File: src/rtl/comparator_pkg.sv
// Shared encodings for the multi-cycle magnitude comparator.
// Latency: none (constants and a constant function only).
// Backpressure: not applicable.
package comparator_pkg;

  // FSM state encoding.
  typedef enum logic [1:0] {
    IDLE    = 2'd0,
    COMPARE = 2'd1,
    DONE    = 2'd2
  } state_t;

  // One-hot result encoding, ordered {less, equal, greater}.
  localparam logic [2:0] LT   = 3'b100;
  localparam logic [2:0] EQ   = 3'b010;
  localparam logic [2:0] GT   = 3'b001;
  localparam logic [2:0] NONE = 3'b000;

  // Width needed to count 0..num_chunks examined chunks.
  function automatic int cyc_width(input int num_chunks);
    return $clog2(num_chunks + 1);
  endfunction

endpackage

File: src/rtl/comparator_multi_cycle_if.sv
// Request/result bundle between a requester and comparator_multi_cycle.
// Latency: none (wires only).
// Backpressure: none; the requester watches Busy_Out/Done_Out, starts are dropped outside IDLE.
interface comparator_multi_cycle_if
  import comparator_pkg::*;
#(
  parameter int DATA_WIDTH  = 32,
  parameter int CHUNK_WIDTH = 8
);
  localparam int NUM_CHUNKS = DATA_WIDTH / CHUNK_WIDTH;
  localparam int CYC_W      = cyc_width(NUM_CHUNKS);

  logic                  Start_In;
  logic                  Signed_Mode_In;
  logic [DATA_WIDTH-1:0] Data_A_In;
  logic [DATA_WIDTH-1:0] Data_B_In;
  logic                  Busy_Out;
  logic                  Done_Out;
  logic                  A_Less_Than_B_Out;
  logic                  A_Equal_To_B_Out;
  logic                  A_Greater_Than_B_Out;
  logic [CYC_W-1:0]      Cycles_Out;

  modport master (
    output Start_In, Signed_Mode_In, Data_A_In, Data_B_In,
    input  Busy_Out, Done_Out, A_Less_Than_B_Out, A_Equal_To_B_Out,
           A_Greater_Than_B_Out, Cycles_Out
  );

  modport slave (
    input  Start_In, Signed_Mode_In, Data_A_In, Data_B_In,
    output Busy_Out, Done_Out, A_Less_Than_B_Out, A_Equal_To_B_Out,
           A_Greater_Than_B_Out, Cycles_Out
  );

endinterface

File: src/rtl/comparator_chunk.sv
// Unsigned compare of one chunk pair, optionally flipping both MSBs for a signed top chunk.
// Latency: combinational.
// Backpressure: none.
module comparator_chunk #(
  parameter int CHUNK_WIDTH = 8
) (
  input  logic [CHUNK_WIDTH-1:0] Chunk_A_In,
  input  logic [CHUNK_WIDTH-1:0] Chunk_B_In,
  input  logic                   Invert_Msb_In,
  output logic                   Less_Out,
  output logic                   Equal_Out,
  output logic                   Greater_Out
);

  // Flipping the sign bit maps two's-complement order onto unsigned order.
  localparam logic [CHUNK_WIDTH-1:0] MSB_MASK = CHUNK_WIDTH'(1) << (CHUNK_WIDTH - 1);

  logic [CHUNK_WIDTH-1:0] a_x;
  logic [CHUNK_WIDTH-1:0] b_x;

  // Bias the operands, then do a plain unsigned magnitude compare.
  always_comb begin
    a_x         = Invert_Msb_In ? (Chunk_A_In ^ MSB_MASK) : Chunk_A_In;
    b_x         = Invert_Msb_In ? (Chunk_B_In ^ MSB_MASK) : Chunk_B_In;
    Less_Out    = (a_x < b_x);
    Equal_Out   = (a_x == b_x);
    Greater_Out = (a_x > b_x);
  end

endmodule

File: src/rtl/comparator_multi_cycle.sv
// Multi-cycle signed/unsigned magnitude compare, MSB chunk first with early exit on inequality.
// Latency: Done_Out rises k+1 cycles after an accepted start, k = chunks examined (1..NUM_CHUNKS).
// Backpressure: starts are only accepted in IDLE; starts during COMPARE/DONE are dropped.
module comparator_multi_cycle
  import comparator_pkg::*;
#(
  parameter int DATA_WIDTH  = 32,
  parameter int CHUNK_WIDTH = 8
) (
  input  logic                     Clock_In,
  input  logic                     Reset_In,
  comparator_multi_cycle_if.slave  bus
);

  localparam int NUM_CHUNKS = DATA_WIDTH / CHUNK_WIDTH;
  localparam int CYC_W      = cyc_width(NUM_CHUNKS);
  localparam int IDX_W      = (NUM_CHUNKS > 1) ? $clog2(NUM_CHUNKS) : 1;

  // Operands must split into whole chunks.
  if (DATA_WIDTH % CHUNK_WIDTH != 0) begin : g_bad_width
    $error("DATA_WIDTH must be a multiple of CHUNK_WIDTH");
  end

  state_t                 state_q;
  logic [DATA_WIDTH-1:0]  a_q;
  logic [DATA_WIDTH-1:0]  b_q;
  logic                   signed_q;
  logic [IDX_W-1:0]       idx_q;
  logic                   busy_q;
  logic                   done_q;
  logic [2:0]             result_q;
  logic [CYC_W-1:0]       cycles_q;

  logic [CHUNK_WIDTH-1:0] chunk_a;
  logic [CHUNK_WIDTH-1:0] chunk_b;
  logic                   top_signed;
  logic                   chunk_lt;
  logic                   chunk_eq;
  logic                   chunk_gt;

  // Select the chunk pair under the index; only the top chunk carries the sign.
  always_comb begin
    chunk_a    = a_q[int'(idx_q) * CHUNK_WIDTH +: CHUNK_WIDTH];
    chunk_b    = b_q[int'(idx_q) * CHUNK_WIDTH +: CHUNK_WIDTH];
    top_signed = signed_q && (idx_q == IDX_W'(NUM_CHUNKS - 1));
  end

  comparator_chunk #(
    .CHUNK_WIDTH (CHUNK_WIDTH)
  ) u_chunk (
    .Chunk_A_In    (chunk_a),
    .Chunk_B_In    (chunk_b),
    .Invert_Msb_In (top_signed),
    .Less_Out      (chunk_lt),
    .Equal_Out     (chunk_eq),
    .Greater_Out   (chunk_gt)
  );

  // Control FSM with operand capture, chunk walk and registered result.
  always_ff @(posedge Clock_In) begin
    if (Reset_In) begin
      state_q  <= IDLE;
      a_q      <= '0;
      b_q      <= '0;
      signed_q <= 1'b0;
      idx_q    <= '0;
      busy_q   <= 1'b0;
      done_q   <= 1'b0;
      result_q <= NONE;
      cycles_q <= '0;
    end else begin
      case (state_q)
        IDLE: begin
          done_q <= 1'b0;
          if (bus.Start_In) begin
            a_q      <= bus.Data_A_In;
            b_q      <= bus.Data_B_In;
            signed_q <= bus.Signed_Mode_In;
            idx_q    <= IDX_W'(NUM_CHUNKS - 1);
            result_q <= NONE;
            cycles_q <= '0;
            busy_q   <= 1'b1;
            state_q  <= COMPARE;
          end
        end
        COMPARE: begin
          cycles_q <= cycles_q + CYC_W'(1);
          if (chunk_lt) begin
            result_q <= LT;
            busy_q   <= 1'b0;
            done_q   <= 1'b1;
            state_q  <= DONE;
          end else if (chunk_gt) begin
            result_q <= GT;
            busy_q   <= 1'b0;
            done_q   <= 1'b1;
            state_q  <= DONE;
          end else if (chunk_eq && (idx_q == '0)) begin
            result_q <= EQ;
            busy_q   <= 1'b0;
            done_q   <= 1'b1;
            state_q  <= DONE;
          end else begin
            idx_q <= idx_q - IDX_W'(1);
          end
        end
        DONE: begin
          done_q  <= 1'b0;
          state_q <= IDLE;
        end
        default: begin
          busy_q  <= 1'b0;
          done_q  <= 1'b0;
          state_q <= IDLE;
        end
      endcase
    end
  end

  assign bus.Busy_Out             = busy_q;
  assign bus.Done_Out             = done_q;
  assign bus.A_Less_Than_B_Out    = result_q[2];
  assign bus.A_Equal_To_B_Out     = result_q[1];
  assign bus.A_Greater_Than_B_Out = result_q[0];
  assign bus.Cycles_Out           = cycles_q;

endmodule

File: src/flat_wrapper.sv
// flat-port wrapper written by rule: the top's interface ports become plain ports
module comparator_multi_cycle_flat import comparator_pkg::*;
#(
  parameter int DATA_WIDTH  = 32,
  parameter int CHUNK_WIDTH = 8
)
  (Clock_In, Reset_In, bus_Start_In, bus_Signed_Mode_In, bus_Data_A_In, bus_Data_B_In, bus_Busy_Out, bus_Done_Out, bus_A_Less_Than_B_Out, bus_A_Equal_To_B_Out, bus_A_Greater_Than_B_Out, bus_Cycles_Out);
  comparator_multi_cycle_if #(.DATA_WIDTH(DATA_WIDTH), .CHUNK_WIDTH(CHUNK_WIDTH)) bus_i ();
  input  logic Clock_In;
  input  logic Reset_In;
  input wire logic [$bits(bus_i.Start_In)-1:0] bus_Start_In;
  input wire logic [$bits(bus_i.Signed_Mode_In)-1:0] bus_Signed_Mode_In;
  input wire logic [$bits(bus_i.Data_A_In)-1:0] bus_Data_A_In;
  input wire logic [$bits(bus_i.Data_B_In)-1:0] bus_Data_B_In;
  output wire logic [$bits(bus_i.Busy_Out)-1:0] bus_Busy_Out;
  output wire logic [$bits(bus_i.Done_Out)-1:0] bus_Done_Out;
  output wire logic [$bits(bus_i.A_Less_Than_B_Out)-1:0] bus_A_Less_Than_B_Out;
  output wire logic [$bits(bus_i.A_Equal_To_B_Out)-1:0] bus_A_Equal_To_B_Out;
  output wire logic [$bits(bus_i.A_Greater_Than_B_Out)-1:0] bus_A_Greater_Than_B_Out;
  output wire logic [$bits(bus_i.Cycles_Out)-1:0] bus_Cycles_Out;
  assign bus_i.Start_In = bus_Start_In;
  assign bus_i.Signed_Mode_In = bus_Signed_Mode_In;
  assign bus_i.Data_A_In = bus_Data_A_In;
  assign bus_i.Data_B_In = bus_Data_B_In;
  assign bus_Busy_Out = bus_i.Busy_Out;
  assign bus_Done_Out = bus_i.Done_Out;
  assign bus_A_Less_Than_B_Out = bus_i.A_Less_Than_B_Out;
  assign bus_A_Equal_To_B_Out = bus_i.A_Equal_To_B_Out;
  assign bus_A_Greater_Than_B_Out = bus_i.A_Greater_Than_B_Out;
  assign bus_Cycles_Out = bus_i.Cycles_Out;
  comparator_multi_cycle #(.DATA_WIDTH(DATA_WIDTH), .CHUNK_WIDTH(CHUNK_WIDTH)) u_core (.Clock_In(Clock_In), .Reset_In(Reset_In), .bus(bus_i));
endmodule
File: config.mk
export PLATFORM = ihp-sg13g2
export DESIGN_NAME = comparator_multi_cycle_flat
export DESIGN_NICKNAME = d
export VERILOG_FILES = /design/src/rtl/comparator_pkg.sv /design/src/rtl/comparator_multi_cycle_if.sv /design/src/rtl/comparator_chunk.sv /design/src/rtl/comparator_multi_cycle.sv /design/src/flat_wrapper.sv
export SDC_FILE = /design/constraint.sdc
export NUM_CORES = 1
export LEC_CHECK = 0
export ABC_CLOCK_PERIOD_IN_PS = 4300
export BUFFER_PORTS_ARGS = -buffer_cell sg13g2_buf_2
export CORE_MARGIN = 30
export CORE_UTILIZATION = 55
export DETAILED_ROUTE_END_ITERATION = 8
export GPL_TIMING_DRIVEN = 0
export PLACE_DENSITY = 0.89
export SYNTH_ARGS = -nofsm -noshare
export SYNTH_HDL_FRONTEND = slang
export SYNTH_SLANG_ARGS = --single-unit
File: constraint.sdc
create_clock -name Clock_In -period 4.3 [get_ports Clock_In]
set_input_delay 0.645 -clock Clock_In [delete_from_list [all_inputs] [get_ports Clock_In]]
set_output_delay 0.645 -clock Clock_In [all_outputs]
set_load 0.02 [all_outputs]
==> flow_results.org, run 1 <==
** Outcome
- Run status :: finished with violations
- Failing checks :: max-fanout violations

** Route
- Via density per instance :: 5.72
- Across all layers, the routed design uses 3,427 vias.
- After detailed routing, the average wire length per cell comes to between 20 and 30 um.
- The routed design has about 16,000 um of wire.
- Antenna Violating Nets Remaining :: 0
- The first routing iteration left 211 violations.
- Before antenna repair, the detailed router went through 4 iterations.
- Remaining design rule violation count :: 0

** Synth
- After synthesis, the mean cell area works out to roughly 17 um2.
- Number of unique standard cell types used by synthesis :: 30
- The synthesized netlist occupies a cell area of roughly 7000 um2.
- Sequential-to-total area share from yosys stat :: a little over half
- Yosys attributes the largest share of cell area to sg13g2_dfrbpq_1 54%, sg13g2_nand2_1 14%, sg13g2_a21oi_1 9.3%.
- After technology mapping, the gate count stands at ~400.
- Post-synthesis register bit count :: 77
- Summed over its instances, the top area cell type makes up 53.6% of the synthesized netlist area.
- Most frequent cell after synthesis :: sg13g2_nand2_1
- Dominant cell type by area after synthesis :: sg13g2_dfrbpq_1
- For this run, the number of Yosys warnings is 1.
- Ys flop type :: sg13g2_dfrbpq_1
- The commonest cells after synthesis are 135 x sg13g2_nand2_1, 77 x sg13g2_dfrbpq_1, 72 x sg13g2_a21oi_1.

** Die
- Total core area :: between 10,000 and 15,000 um2
- The die covers 30,000 um2.
- Row generation in the floorplan step produced 29 rows.
- For this floorplan the total number of well-tap instances is 0.
- Io pins :: 76
- The initial utilization of the core area, before any placement, comes to 56.9%.
- Die width :: around 170 um
- Die Y-Extent :: ~170 um

** Clock network
- Once the clock tree was built, the setup fixing pass inserted 0 buffers.
- Clock buffers created by TritonCTS :: 17
- The H-tree was split into 4 levels.
- Hold_buf cts :: 0
- Num Clock Sinks :: 77
- In this run, post-CTS repair resized a total of 0 instances.
- For the worst-skew pair, the clock arrives at the later sink with an insertion delay of around 0.34 ns.
- TritonCTS clock tree :: done
- Counting along the longest clock path gives a buffer depth of 2.
- The tree is rooted in a sg13g2_buf_4.
- After clock tree synthesis, the clock-pin slew on the worst setup and hold paths is approximately 0.03 ns.

** STA
- Smallest setup slack after layout :: approximately 1.8 ns
- For the pin with the worst max-slew slack, the measured transition is ~0.44 ns.
- Setup tns final :: 0 ns
- RSZ-0062 raised after global routing :: false
- Number of max-fanout violations in the final report :: 1
- Fraction of the cycle the final worst path needs :: 57.3%
- The number of max-slew violations in the final report is 0.
- Final period demand of the worst path :: ~2.5 ns
- Number of failing hold endpoints at the final stage :: 0
- Setup violations remaining at the end of the flow were counted as 0.
- Maximum clock skew at final layout :: about 0.0063 ns
- Worst-case headroom to the max-slew limit :: 82.5%
- Upper clock frequency limit :: 406 MHz

** Setup path
- For the worst setup path, the data arrival time is roughly 2.7 ns.
- CP endpoint kind :: register
- CP Launch Type :: register
- CP Class :: register to register
- Of all nets on the critical path, the largest fanout is 8.
- For the worst setup path, the data required time is about 4.5 ns.

** GRT
- Global routing used roughly 7.4% of the available tracks across all layers.
- Number of antenna violations at the first check in global routing :: 0
- Wire length of the first global-routing pass :: approximately 25,000 um
- Global routing finished with a remaining overflow of 0.
- Entering global routing, the biggest net connects 17 pins.
- The via count of the first global-routing pass came to roughly 3,500.

** Power
- Summed over all cells, the static leakage comes to around 0.27 uW.
- Max VDD drop :: roughly 0.0018 V
- Areal power density over the cells :: between 150 and 200 nW/um2

** Layout
- In the final design database the tool counted approximately 670 nets.
- From synthesis to final layout, the design area changed by 25.9%.
- Number of inserted diodes :: 0
- Layout cell share with drive strength beyond 1 :: between 10% and 20%

** Placed design
- Sum of net half-perimeters after detailed placement :: between 10,000 and 15,000 um
- Placement Setup Slack :: ~1.9 ns
- RePlAce Congestion :: roughly 0.51
- Port buffering added 75 buffers.

** Min path
- Type of the most critical hold path :: register to register

** Flow run
- Max Cap Violations :: 0
## layout by cell type (no fill, tap or decap)
cell	instances
sg13g2_a21oi_1	72
sg13g2_and3_1	1
sg13g2_tiehi	77
sg13g2_mux2_1	3
sg13g2_nand2b_1	9
sg13g2_nor2b_1	18
sg13g2_nand3_1	3
sg13g2_nor2_1	13
sg13g2_nand3b_1	1
sg13g2_buf_8	19
sg13g2_nor3_2	1
sg13g2_xnor2_1	1
sg13g2_mux4_1	16
sg13g2_buf_2	75
sg13g2_dfrbpq_1	77
sg13g2_buf_4	1
sg13g2_nand2_1	135
sg13g2_or4_1	1
sg13g2_xor2_1	2
sg13g2_o21ai_1	5
sg13g2_inv_1	8
sg13g2_buf_1	49
sg13g2_nand4_1	1
sg13g2_a22oi_1	1
sg13g2_a21o_1	1
sg13g2_and2_1	1
sg13g2_nor2_2	1
sg13g2_nor4_1	1
sg13g2_nor3_1	2
sg13g2_buf_16	1
sg13g2_nor4_2	1
sg13g2_a221oi_1	2
## per-stage QoR
step	std cells	instance area, um2	utilization (%)	hold WS (ns)	power [uW]
finish	599	8860	71.7	0.288	1740
CTS	599	8860	71.7	0.292	1740
floorplan	479	7590	-	0.277	1190
global route	599	8860	71.7	0.316	1790
detailed placement	579	8450	68.4	0.281	1270
global placement	554	8270	66.9	0.276	1250
## layer usage
layer	up-vias	routed length, um	track usage [%]
Metal5	-	2	0
Metal4	2	694	0.0873
Metal3	115	6710	10.6
Metal2	1561	8950	20.1
Metal1	1749	-	-
## final timing paths
check                      startpoint                   to  cells past startpoint  slack [ns]
setup reg to reg      u_core.idx_q[0]  u_core.bus.Busy_Out                     10        1.84
setup / recovery      u_core.idx_q[0]  u_core.bus.Busy_Out                     10        1.84
hold reg to reg   u_core.bus.Busy_Out  u_core.bus.Busy_Out                      2        0.29
hold / removal    u_core.bus.Busy_Out  u_core.bus.Busy_Out                      2        0.29
## sequential cells by signal (all words and copies together) (netlist names)
name,flops
u_core.a_q,32
u_core.bus.Done_Out,1
u_core.idx_q,2
u_core.bus.Busy_Out,1
u_core.bus.Cycles_Out,3
u_core.state_q,2
u_core.signed_q,1
u_core.result_q,3
u_core.b_q,32
## area by class of cell
class | count | area, um2
Buffer | 28 | 290
Multi-Input combinational cell | 292 | 2940
Sequential cell | 77 | 3770
Inverter | 5 | 27.2
Fill cell | 559 | 3500
Tie cell | 77 | 559
Clock inverter | 3 | 16.3
Clock buffer | 17 | 392
Timing Repair Buffer | 100 | 862
## worst max-delay path, cell delays in order, from the launching register on
cell and delay (ns):
sg13g2_dfrbpq_1 0.25, sg13g2_buf_16 0.11, sg13g2_buf_1 0.35, sg13g2_buf_8 0.18, sg13g2_buf_1 0.27, sg13g2_mux4_1 0.35, sg13g2_xor2_1 0.14, sg13g2_nor4_2 0.20
sg13g2_nand3_1 0.25, sg13g2_a21oi_1 0.12, sg13g2_nor2b_1 0.10
## logic make-up after synthesis
logic type	synth area share (%)
buffers and inverters	4.51
other	0.103
DFF	53.6
muxes	9.43
xor gates and xnor gates	0.619
and+or+nand+nor	21.1
AOI/OAI and AO/OA	10.7
## power by group
part           internal, uW  total (uW)  switching, uW
clock network           282         471            188
logic                   108         222            114
registers              1030        1040           19.2
Note: power is estimated with default switching activity, not from simulation.
==> run 2: changes to the inputs <==
Settings changed: ABC_AREA from default to 1, ABC_CLOCK_PERIOD_IN_PS 4300 to 2600, PLACE_DENSITY 0.89 to 0.87.
Clock period 4.3 ns to 2.6 ns, I/O delays scaled along.
==> flow_results.org, run 2 <==
** Synth
- Average instance area after synthesis :: 14.5 um2 (was 17.5 um2)
- The most used flip-flop cell after synthesis is sg13g2_dfrbpq_1 (unchanged).
- The sequential-to-total area share from yosys stat is 48.5% (was 53.6%).
- The flop and latch count out of synthesis is 77 (unchanged).
- Gate count after technology mapping :: 536 (was 403)
- The number of warnings issued by yosys came to 1 (unchanged).
- Ranking of synthesized cells by area :: sg13g2_dfrbpq_1 48%, sg13g2_a21oi_1 9.3%, sg13g2_o21ai_1 8.6% (was sg13g2_dfrbpq_1 54%, sg13g2_nand2_1 14%, sg13g2_a21oi_1 9.3%)
- Fraction of synthesized cell area taken by the top area cell type :: 48.5% (was 53.6%)
- The distinct cell type count after synthesis is 27 (was 30).
- The cell area after synthesis came to 7780 um2 (was 7040 um2).
- Post-synth top cells :: 88 x sg13g2_nand2_1, 80 x sg13g2_a21oi_1, 77 x sg13g2_dfrbpq_1 (was 135 x sg13g2_nand2_1, 77 x sg13g2_dfrbpq_1, 72 x sg13g2_a21oi_1)
- Dominant cell type by area after synthesis :: sg13g2_dfrbpq_1 (unchanged)
- Most frequent cell after synthesis :: sg13g2_nand2_1 (unchanged)

** STA
- The normalized max-slew margin came to 89.3% (was 82.5%).
- The number of max-slew violations in the final report is 0 (unchanged).
- RSZ-0062 raised after global routing :: false (unchanged)
- The slew of the pin with the lowest slew margin is 0.269 ns (was 0.438 ns).
- The post-route fraction of the period consumed by the critical path came to 80.1% (was 57.3%).
- Setup violators final :: 0 (unchanged)
- The summed negative setup slack over all endpoints was 0 ns (unchanged).
- Number of max-fanout violations in the final report :: 1 (unchanged)
- The maximum clock frequency came to 480 MHz (was 406 MHz).
- Final period demand of the worst path :: 2.08 ns (was 2.46 ns)
- The number of hold-slack violations in the final timing report came to 0 (unchanged).
- The final clock skew was 0.00869 ns (was 0.00633 ns).

** Outcome
- Run status: finished with violations (unchanged).
- Failing checks: max-fanout violations (unchanged).

** Die
- Die width :: 179 um (was 173 um)
- The initial core utilization was 56.0% (was 56.9%).
- The floorplan die area was 32,000 um2 (was 30,000 um2).
- The core area is 13,900 um2 (was 12,400 um2).
- The row count was 31 (was 29).
- The floorplan die height is 179 um (was 173 um).
- The number of well taps came to 0 (unchanged).
- Io pins :: 76 (unchanged)

** Layout
- Commonest cells after routing, fill and taps aside: 88 x sg13g2_nand2_1, 80 x sg13g2_a21oi_1, 78 x sg13g2_inv_1, 77 x sg13g2_dfrbpq_1, 77 x sg13g2_tiehi (was 135 x sg13g2_nand2_1, 77 x sg13g2_dfrbpq_1, 77 x sg13g2_tiehi, 75 x sg13g2_buf_2, 72 x sg13g2_a21oi_1).
- Final nets :: 805 (was 666)
- The antenna diode count is 0 (unchanged).
- The leading cell type in the layout, fill and taps excluded is sg13g2_nand2_1 (unchanged).
- Largest registers in the final layout :: u_core.a_q (32), u_core.b_q (32) (unchanged)
- Synth-to-layout area growth :: 23.9% (was 25.9%)
- Layout cell share with drive strength beyond 1 :: 17.2% (was 16.5%)
- The final cell count without fillers is 738 (was 599).
- Fill cell count :: 702 (was 559)

** Clock network
- The clock insertion delay at the later pin of the skew report is 0.34 ns (about the same).
- The total number of clock tree sinks is 77 (unchanged).
- Clock buffers created by TritonCTS :: 17 (unchanged)
- The total of cells resized after clock tree synthesis is 0 (unchanged).
- TritonCTS clock tree :: done (unchanged)
- Library cell used as clock root buffer :: sg13g2_buf_4 (unchanged)
- The number of buffers added for setup after CTS came to 0 (unchanged).
- The number of buffers added to fix hold violations after cts was 0 (unchanged).
- The clock-pin slew reported for the worst setup and hold paths after clock tree synthesis came to 0.04 ns (was 0.03 ns).
- The number of H-tree levels was 4 (unchanged).
- The number of buffers between clock root and the deepest sink was 2 (unchanged).

** Route
- The detail-routed via count per cell is 5.47 (was 5.72).
- Number of search-and-repair iterations in the first detailed-routing pass :: 5 (was 4)
- The routed wire length on Metal4 was 657 um (was 694 um).
- Routed length on Metal2 :: 9370 um (was 8950 um)
- The violation count after the first detailed-routing iteration was 250 (was 211).
- The remaining design rule violation count came to 0 (unchanged).
- The via count of the routed design came to 4,039 (was 3,427).
- Antenna Violating Nets Remaining :: 0 (unchanged)
- Drt total wl :: 18,000 um (was 16,400 um)
- Detailed-routed wire length on Metal3 :: 7970 um (was 6710 um)
- Average wire per cell in the routed design :: 24.4 um (was 27.3 um)

** Setup path
- The critical path's top delay family was simple AND/OR/NAND/NOR gates (was buffers and inverters).
- CP Cell Sequence: buf_16 -> buf_16 -> buf_1 -> buf_16 -> buf_1 -> o21ai_1 -> nand2_2 -> nor2_1 -> a21oi_2 -> nand2_1 -> nor2_1 -> nand2_1 -> nor2_2 -> nand2_2 -> nand2_2 -> nand3_1 -> nor2b_1 (was buf_16 -> buf_1 -> buf_8 -> buf_1 -> mux4_1 -> xor2_1 -> nor4_2 -> nand3_1 -> a21oi_1 -> nor2b_1).
- The launching element type of the critical path is a register (unchanged).
- The maximum cell stage delay along the critical path was 0.23 ns (was 0.35 ns).
- The data arrival time of the critical path came to 2.31 ns (was 2.68 ns).
- Required time of the critical path :: 2.83 ns (was 4.51 ns)
- The standard cell with the maximum stage delay on the critical path is sg13g2_buf_1 (unchanged).
- Critical R2R Capture :: u_core.idx_q[0] (was u_core.bus.Busy_Out)
- The top fanout value on the critical path was 8 (unchanged).
- The beginning of the worst register-to-register path is u_core.idx_q[0] (unchanged).
- The type of the setup path with the least slack is register to register (unchanged).
- Path depth of the worst reg2reg path :: 17 (was 10)
- The buffering stage count on the worst path with inverters included is 5 (was 4).
- The internal reg-to-reg setup slack was 0.52 ns (was 1.84 ns).
- CP endpoint kind :: register (unchanged)

** GRT
- The number of antenna violations at the first check in global routing was 0 (unchanged).
- The via count of the first global-routing pass was 4,050 (was 3,532).
- The wire length of the first global-routing pass came to 27,100 um (was 24,800 um).
- Largest net degree at the start of global routing :: 17 (unchanged)
- Total gr overflow :: 0 (unchanged)
- Total routing resource utilization after global routing :: 7.71% (was 7.44%)

** Min path
- Hold-critical path endpoint :: u_core.b_q[22] (was u_core.bus.Busy_Out)
- The kind of path behind the tightest hold check is input pin to register (was register to register).
- Startpoint of the tightest hold check path :: bus_Data_B_In[22] (was u_core.bus.Busy_Out)
- Hold path cells :: 3 (was 2)

** Power
- Areal power density over the cells :: 308 nW/um2 (was 196 nW/um2)
- Max VDD drop :: 0.00619 V (was 0.00177 V)
- Leakage component of the power :: 0.322 uW (was 0.270 uW)
- Power, Total :: 2970 uW (was 1740 uW)

** Placed design
- The total half-perimeter wirelength after legalization and detailed placement came to 14,900 um (was 13,300 um).
- The count of buffers from port buffering was 74 (was 75).
- The number of cells after detailed placement came to 718 (was 579).
- RePlAce Congestion :: 0.536 (was 0.515)

** Flow run
- Max Cap Violations :: 0 (unchanged)
==> run 2: changes by cell type after synthesis, sizes merged, moves of 16 or more <==
cell	previous run	this run
inv	5	79
o21ai	5	74
nand2	135	100
nand3	3	30
nor2	14	35
mux4	16	0
==> run 2: worst reg2reg max path, delay by kind of cell (launching register included) <==
family | cells | stage delay [ns]
AOI/OAI and AO/OA | 2 | 0.21
and+or+nand+nor | 10 | 0.80
buffers and inverters | 5 | 0.75
DFF | 1 | 0.22
==> run 2: worst max path at each step <==
stage                    startpoint            endpoint  slack (ns)  cells past startpoint
floorplan           u_core.idx_q[0]     u_core.idx_q[0]        1.26                     14
finish              u_core.idx_q[0]     u_core.idx_q[0]        0.52                     17
detailed placement  u_core.idx_q[0]     u_core.idx_q[1]        0.55                     17
CTS                 u_core.idx_q[0]     u_core.idx_q[1]        0.53                     17
global route        u_core.idx_q[0]     u_core.idx_q[1]        0.37                     17
global placement       bus_Start_In  u_core.result_q[1]        0.86                      9
==> run 2: through the flow <==
| stage | setup slack (ns) | hold WS, ns | util [%] | instance area [um2] |
|---|---|---|---|---|
| 6_report | 0.517 | 0.252 | 69.4 | 9650 |
| 5_1_grt | 0.374 | 0.227 | 69.4 | 9650 |
| 4_1_cts | 0.532 | 0.232 | 69.4 | 9650 |
| 3_5_place_dp | 0.553 | 0.282 | 66.5 | 9240 |
| 3_3_place_gp | 0.862 | 0.278 | 64.8 | 9000 |
| 2_1_floorplan | 1.26 | 0.266 | - | 8330 |
==> run 2: cells by family after synthesis <==
kind of cell    count (synthesis)  synth area share, %
xor+xnor                        2                0.373
buf+inv                       114                 13.3
flops                          77                 48.5
compound gates                158                 18.6
simple gates                  184                 19.2
other cells                     1               0.0933
==> run 2: cell type report <==
| type | instances | area [um2] | area share (%) |
|---|---|---|---|
| sequential | 77 | 3770 | 39.1 |
| multi-input combinational | 344 | 2970 | 30.8 |
| timing repair buffer | 106 | 904 | 9.37 |
| buffer | 35 | 566 | 5.87 |
| tie | 77 | 559 | 5.79 |
| inverter | 79 | 468 | 4.85 |
| clock buffer | 17 | 392 | 4.06 |
| clock inverter | 3 | 16.3 | 0.169 |
==> run 2: layer usage <==
layer   GRT usage (%)  part of all wire, %
Metal2           19.1                   52
Metal5              0                    0
Metal3           12.4                   44
Metal4          0.113                  3.7
==> run 2: power breakdown <==
part,internal (uW),switching [uW]
Clock,467,315
Combinational,183,260
Sequential,1710,34.9
Total,2360,610
==> run 3: changes to the inputs <==
Settings changed: ABC_CLOCK_PERIOD_IN_PS 2600 to 2000.
Clock period 2.6 ns to 2 ns, I/O delays scaled along.
==> flow_results.org, run 3 (synthesized netlist as in run 2, its figures left out) <==
** Power
- Internal power :: 3070 uW (was 2360 uW)
- The static leakage was 0.321 uW (was 0.322 uW).
- The total power density per cell area came to 399 nW/um2 (was 308 nW/um2).
- Flop pwr share :: 58.8% (about the same)
- Comb pwr share :: 14.9% (about the same)
- Clk network pwr share :: 26.3% (about the same)
- Switching power :: 790 uW (was 610 uW)
- Max VDD drop :: 0.00801 V (was 0.00619 V)
- The switching power share of the total came to 20.4% (was 20.5%).
- The total power is 3860 uW (was 2970 uW).

** STA
- The post-route fraction of the period consumed by the critical path was 91.9% (was 80.1%).
- The slew of the pin with the lowest slew margin is 0.240 ns (was 0.269 ns).
- Setup violators final :: 0 (unchanged)
- Number of failing hold endpoints at the final stage :: 0 (unchanged)
- Maximum clock skew at final layout :: 0.00821 ns (was 0.00869 ns)
- The max-fanout violation count is 1 (unchanged).
- RSZ-0062 raised after global routing :: false (unchanged)
- Number of pins with negative max-slew slack in the final report :: 0 (unchanged)
- Upper clock frequency limit :: 544 MHz (was 480 MHz)
- Final Hold Slack :: 0.162 ns (was 0.252 ns)
- The summed negative setup slack over all endpoints is 0 ns (unchanged).
- The normalized max-slew margin was 90.4% (was 89.3%).
- Final period demand of the worst path :: 1.84 ns (was 2.08 ns)

** GRT
- The wire length of the first global-routing pass came to 27,100 um (unchanged).
- The via count of the first global-routing pass came to 4,050 (unchanged).
- The Metal2 usage in global routing came to 19.1% (unchanged).
- The global routing's busiest layer is Metal2 (unchanged).
- The overall overflow remaining after global route was 0 (unchanged).
- Metal4 layer usage reported by global route :: 0.113% (unchanged)
- The aggregate global-route resource usage was 7.71% (unchanged).
- Grt Metal3 use :: 12.4% (unchanged)
- Largest net degree at the start of global routing :: 17 (unchanged)
- Number of antenna violations at the first check in global routing :: 0 (unchanged)

** Setup path
- The required arrival time at the worst endpoint was 2.21 ns (was 2.83 ns).
- The launching element of the worst setup path is u_core.idx_q[0] (unchanged).
- The launching element type of the critical path is a register (unchanged).
- The maximum cell stage delay along the critical path was 0.21 ns (was 0.23 ns).
- The data arrival time of the critical path is 2.05 ns (was 2.31 ns).
- Critical R2R Capture :: u_core.result_q[1] (was u_core.idx_q[0])
- The beginning of the worst register-to-register path is u_core.idx_q[0] (unchanged).
- Delay-heaviest family, CP :: buffers and inverters (was simple AND/OR/NAND/NOR gates)
- The kind of end point of the critical path is a register (unchanged).
- The buffering stage count on the worst path with inverters included was 7 (was 5).
- CP Cell Sequence: buf_16 -> buf_16 -> buf_4 -> buf_16 -> buf_2 -> o21ai_1 -> nand2_2 -> nand2_2 -> inv_1 -> nor3_2 -> nand3_1 -> nor2_2 -> nand2_2 -> buf_1 -> a21oi_1 -> nor3_1 (was buf_16 -> buf_16 -> buf_1 -> buf_16 -> buf_1 -> o21ai_1 -> nand2_2 -> nor2_1 -> a21oi_2 -> nand2_1 -> nor2_1 -> nand2_1 -> nor2_2 -> nand2_2 -> nand2_2 -> nand3_1 -> nor2b_1).
- The type of the setup path with the least slack was register to register (unchanged).
- The standard cell with the maximum stage delay on the critical path is sg13g2_dfrbpq_1 (was sg13g2_buf_1).
- Setup slack of the most critical reg-to-reg path :: 0.16 ns (was 0.52 ns)
- The number of cells on the worst reg-to-reg path is 16 (was 17).
- The top fanout value on the critical path was 8 (unchanged).

** Layout
- Number of inserted diodes :: 0 (unchanged)
- Synth-to-layout area growth :: 24.3% (was 23.9%)
- Commonest cells after routing, fill and taps aside :: 88 x sg13g2_nand2_1, 80 x sg13g2_a21oi_1, 78 x sg13g2_inv_1, 77 x sg13g2_dfrbpq_1, 77 x sg13g2_tiehi (unchanged)
- The leading cell type in the layout, fill and taps excluded is sg13g2_nand2_1 (unchanged).
- The fraction of layout instances using a drive strength above 1 is 17.4% (was 17.2%).
- Post-layout util :: 69.6% (was 69.4%)
- The layout filler cell count is 697 (was 702).
- Non-filler instance count after layout :: 741 (was 738)
- The number of nets in the final layout came to 808 (was 805).
- Largest registers in the final layout: u_core.a_q (32), u_core.b_q (32) (unchanged).

** Clock network
- TritonCTS clock tree :: done (unchanged)
- The number of buffers between clock root and the deepest sink was 2 (unchanged).
- The number of buffers added to fix hold violations after cts is 0 (unchanged).
- The number of H-tree levels is 4 (unchanged).
- The total number of clock tree sinks came to 77 (unchanged).
- Clock Latency Late Sink :: 0.34 ns (about the same)
- The TritonCTS buffer count was 17 (unchanged).
- Clock transition at the register clock pins on the worst setup and hold paths after CTS :: 0.04 ns (about the same)
- The root cell of the clock tree was sg13g2_buf_4 (unchanged).

** Route
- The average wire length per cell after detail routing was 24.3 um (was 24.4 um).
- Antenna Violating Nets Remaining :: 0 (unchanged)
- The detail-routed via count per cell came to 5.40 (was 5.47).
- Remaining design rule violation count :: 0 (unchanged)
- The length of routed wiring on Metal2 came to 9290 um (was 9370 um).
- The total wirelength of the detailed-routed design is 18,000 um (about the same).
- The routed wire length on Metal4 came to 826 um (was 657 um).
- Number of search-and-repair iterations in the first detailed-routing pass :: 4 (was 5)
- Via Count :: 4,002 (was 4,039)
- The Metal3 routed wirelength was 7920 um (was 7970 um).
- Count of routing violations after the opening detailed-route iteration :: 268 (was 250)

** Placed design
- Sum of net half-perimeters after detailed placement :: 14,900 um (unchanged)
- RePlAce Congestion :: 0.536 (unchanged)
- Port buffer count :: 74 (unchanged)
- Total placed cells including tap cells :: 718 (unchanged)

** Min path
- The endpoint with the worst hold slack was u_core.result_q[0] (was u_core.b_q[22]).
- Type of the most critical hold path :: input pin to register (unchanged)
- Hold path cells :: 2 (was 3)
- The start point of the worst min-delay path was Reset_In (was bus_Data_B_In[22]).

** Die
- The floorplan die height is 179 um (unchanged).
- The floorplan die area came to 32,000 um2 (unchanged).
- Standard-cell rows :: 31 (unchanged)
- Die width :: 179 um (unchanged)
- Io pins :: 76 (unchanged)
- Effective utilization at floorplan :: 56.0% (unchanged)
- Number of well-tap cells placed :: 0 (unchanged)
- Total core area :: 13,900 um2 (unchanged)

** Outcome
- Run status: finished with violations (unchanged).
- Failing checks: max-fanout violations (unchanged).

** Flow run
- Max Cap Violations :: 0 (unchanged)
==> run 3: how the worst max path moves through the flow <==
stage	to	slack (ns)	cells past startpoint
6_report	u_core.result_q[1]	0.16	16
5_1_grt	u_core.idx_q[1]	0.02	16
4_1_cts	u_core.idx_q[1]	0.03	16
3_5_place_dp	u_core.idx_q[1]	-0.05	17
3_3_place_gp	u_core.result_q[1]	0.35	9
2_1_floorplan	u_core.idx_q[0]	0.66	14
==> run 3: layout make-up <==
| type | instances | area (um2) | share of cell area, % |
|---|---|---|---|
| sequential | 77 | 3770 | 39.0 |
| multi-input combinational | 344 | 2970 | 30.7 |
| timing repair buffer | 109 | 934 | 9.66 |
| buffer | 35 | 566 | 5.85 |
| tie | 77 | 559 | 5.78 |
| inverter | 79 | 468 | 4.84 |
| clock buffer | 17 | 392 | 4.05 |
| clock inverter | 3 | 16.3 | 0.169 |
==> run 3: stage by stage <==
stage | cell area (um2) | worst slack (ns)
CTS | 9650 | 0.0273
floorplan | 8330 | 0.656
finish | 9680 | 0.161
detailed placement | 9240 | -0.0468
global placement | 9000 | 0.352
global route | 9680 | 0.0236
==> run 3: timing repair <==
item / in CTS / in global routing
cloned: 0 / 0
gates resized for setup: 1 / 2
setup endpoints to repair: 5 / 6
setup buffers: 0 / 3
pin swaps: 0 / 1
==> run 3: power groups by stage <==
stage	registers (uW)	logic (uW)	clock network (uW)
floorplan	2280	382	0
detailed placement	2290	565	0
global route	2280	635	1080
finish	2270	576	1010
global placement	2290	518	0
CTS	2270	569	1030
==> run 3: routing by layer <==
layer	share of wire (%)	up-vias
Metal1	-	2108
Metal2	52	1772
Metal3	44	122
Metal4	4.6	0
Metal5	0	-
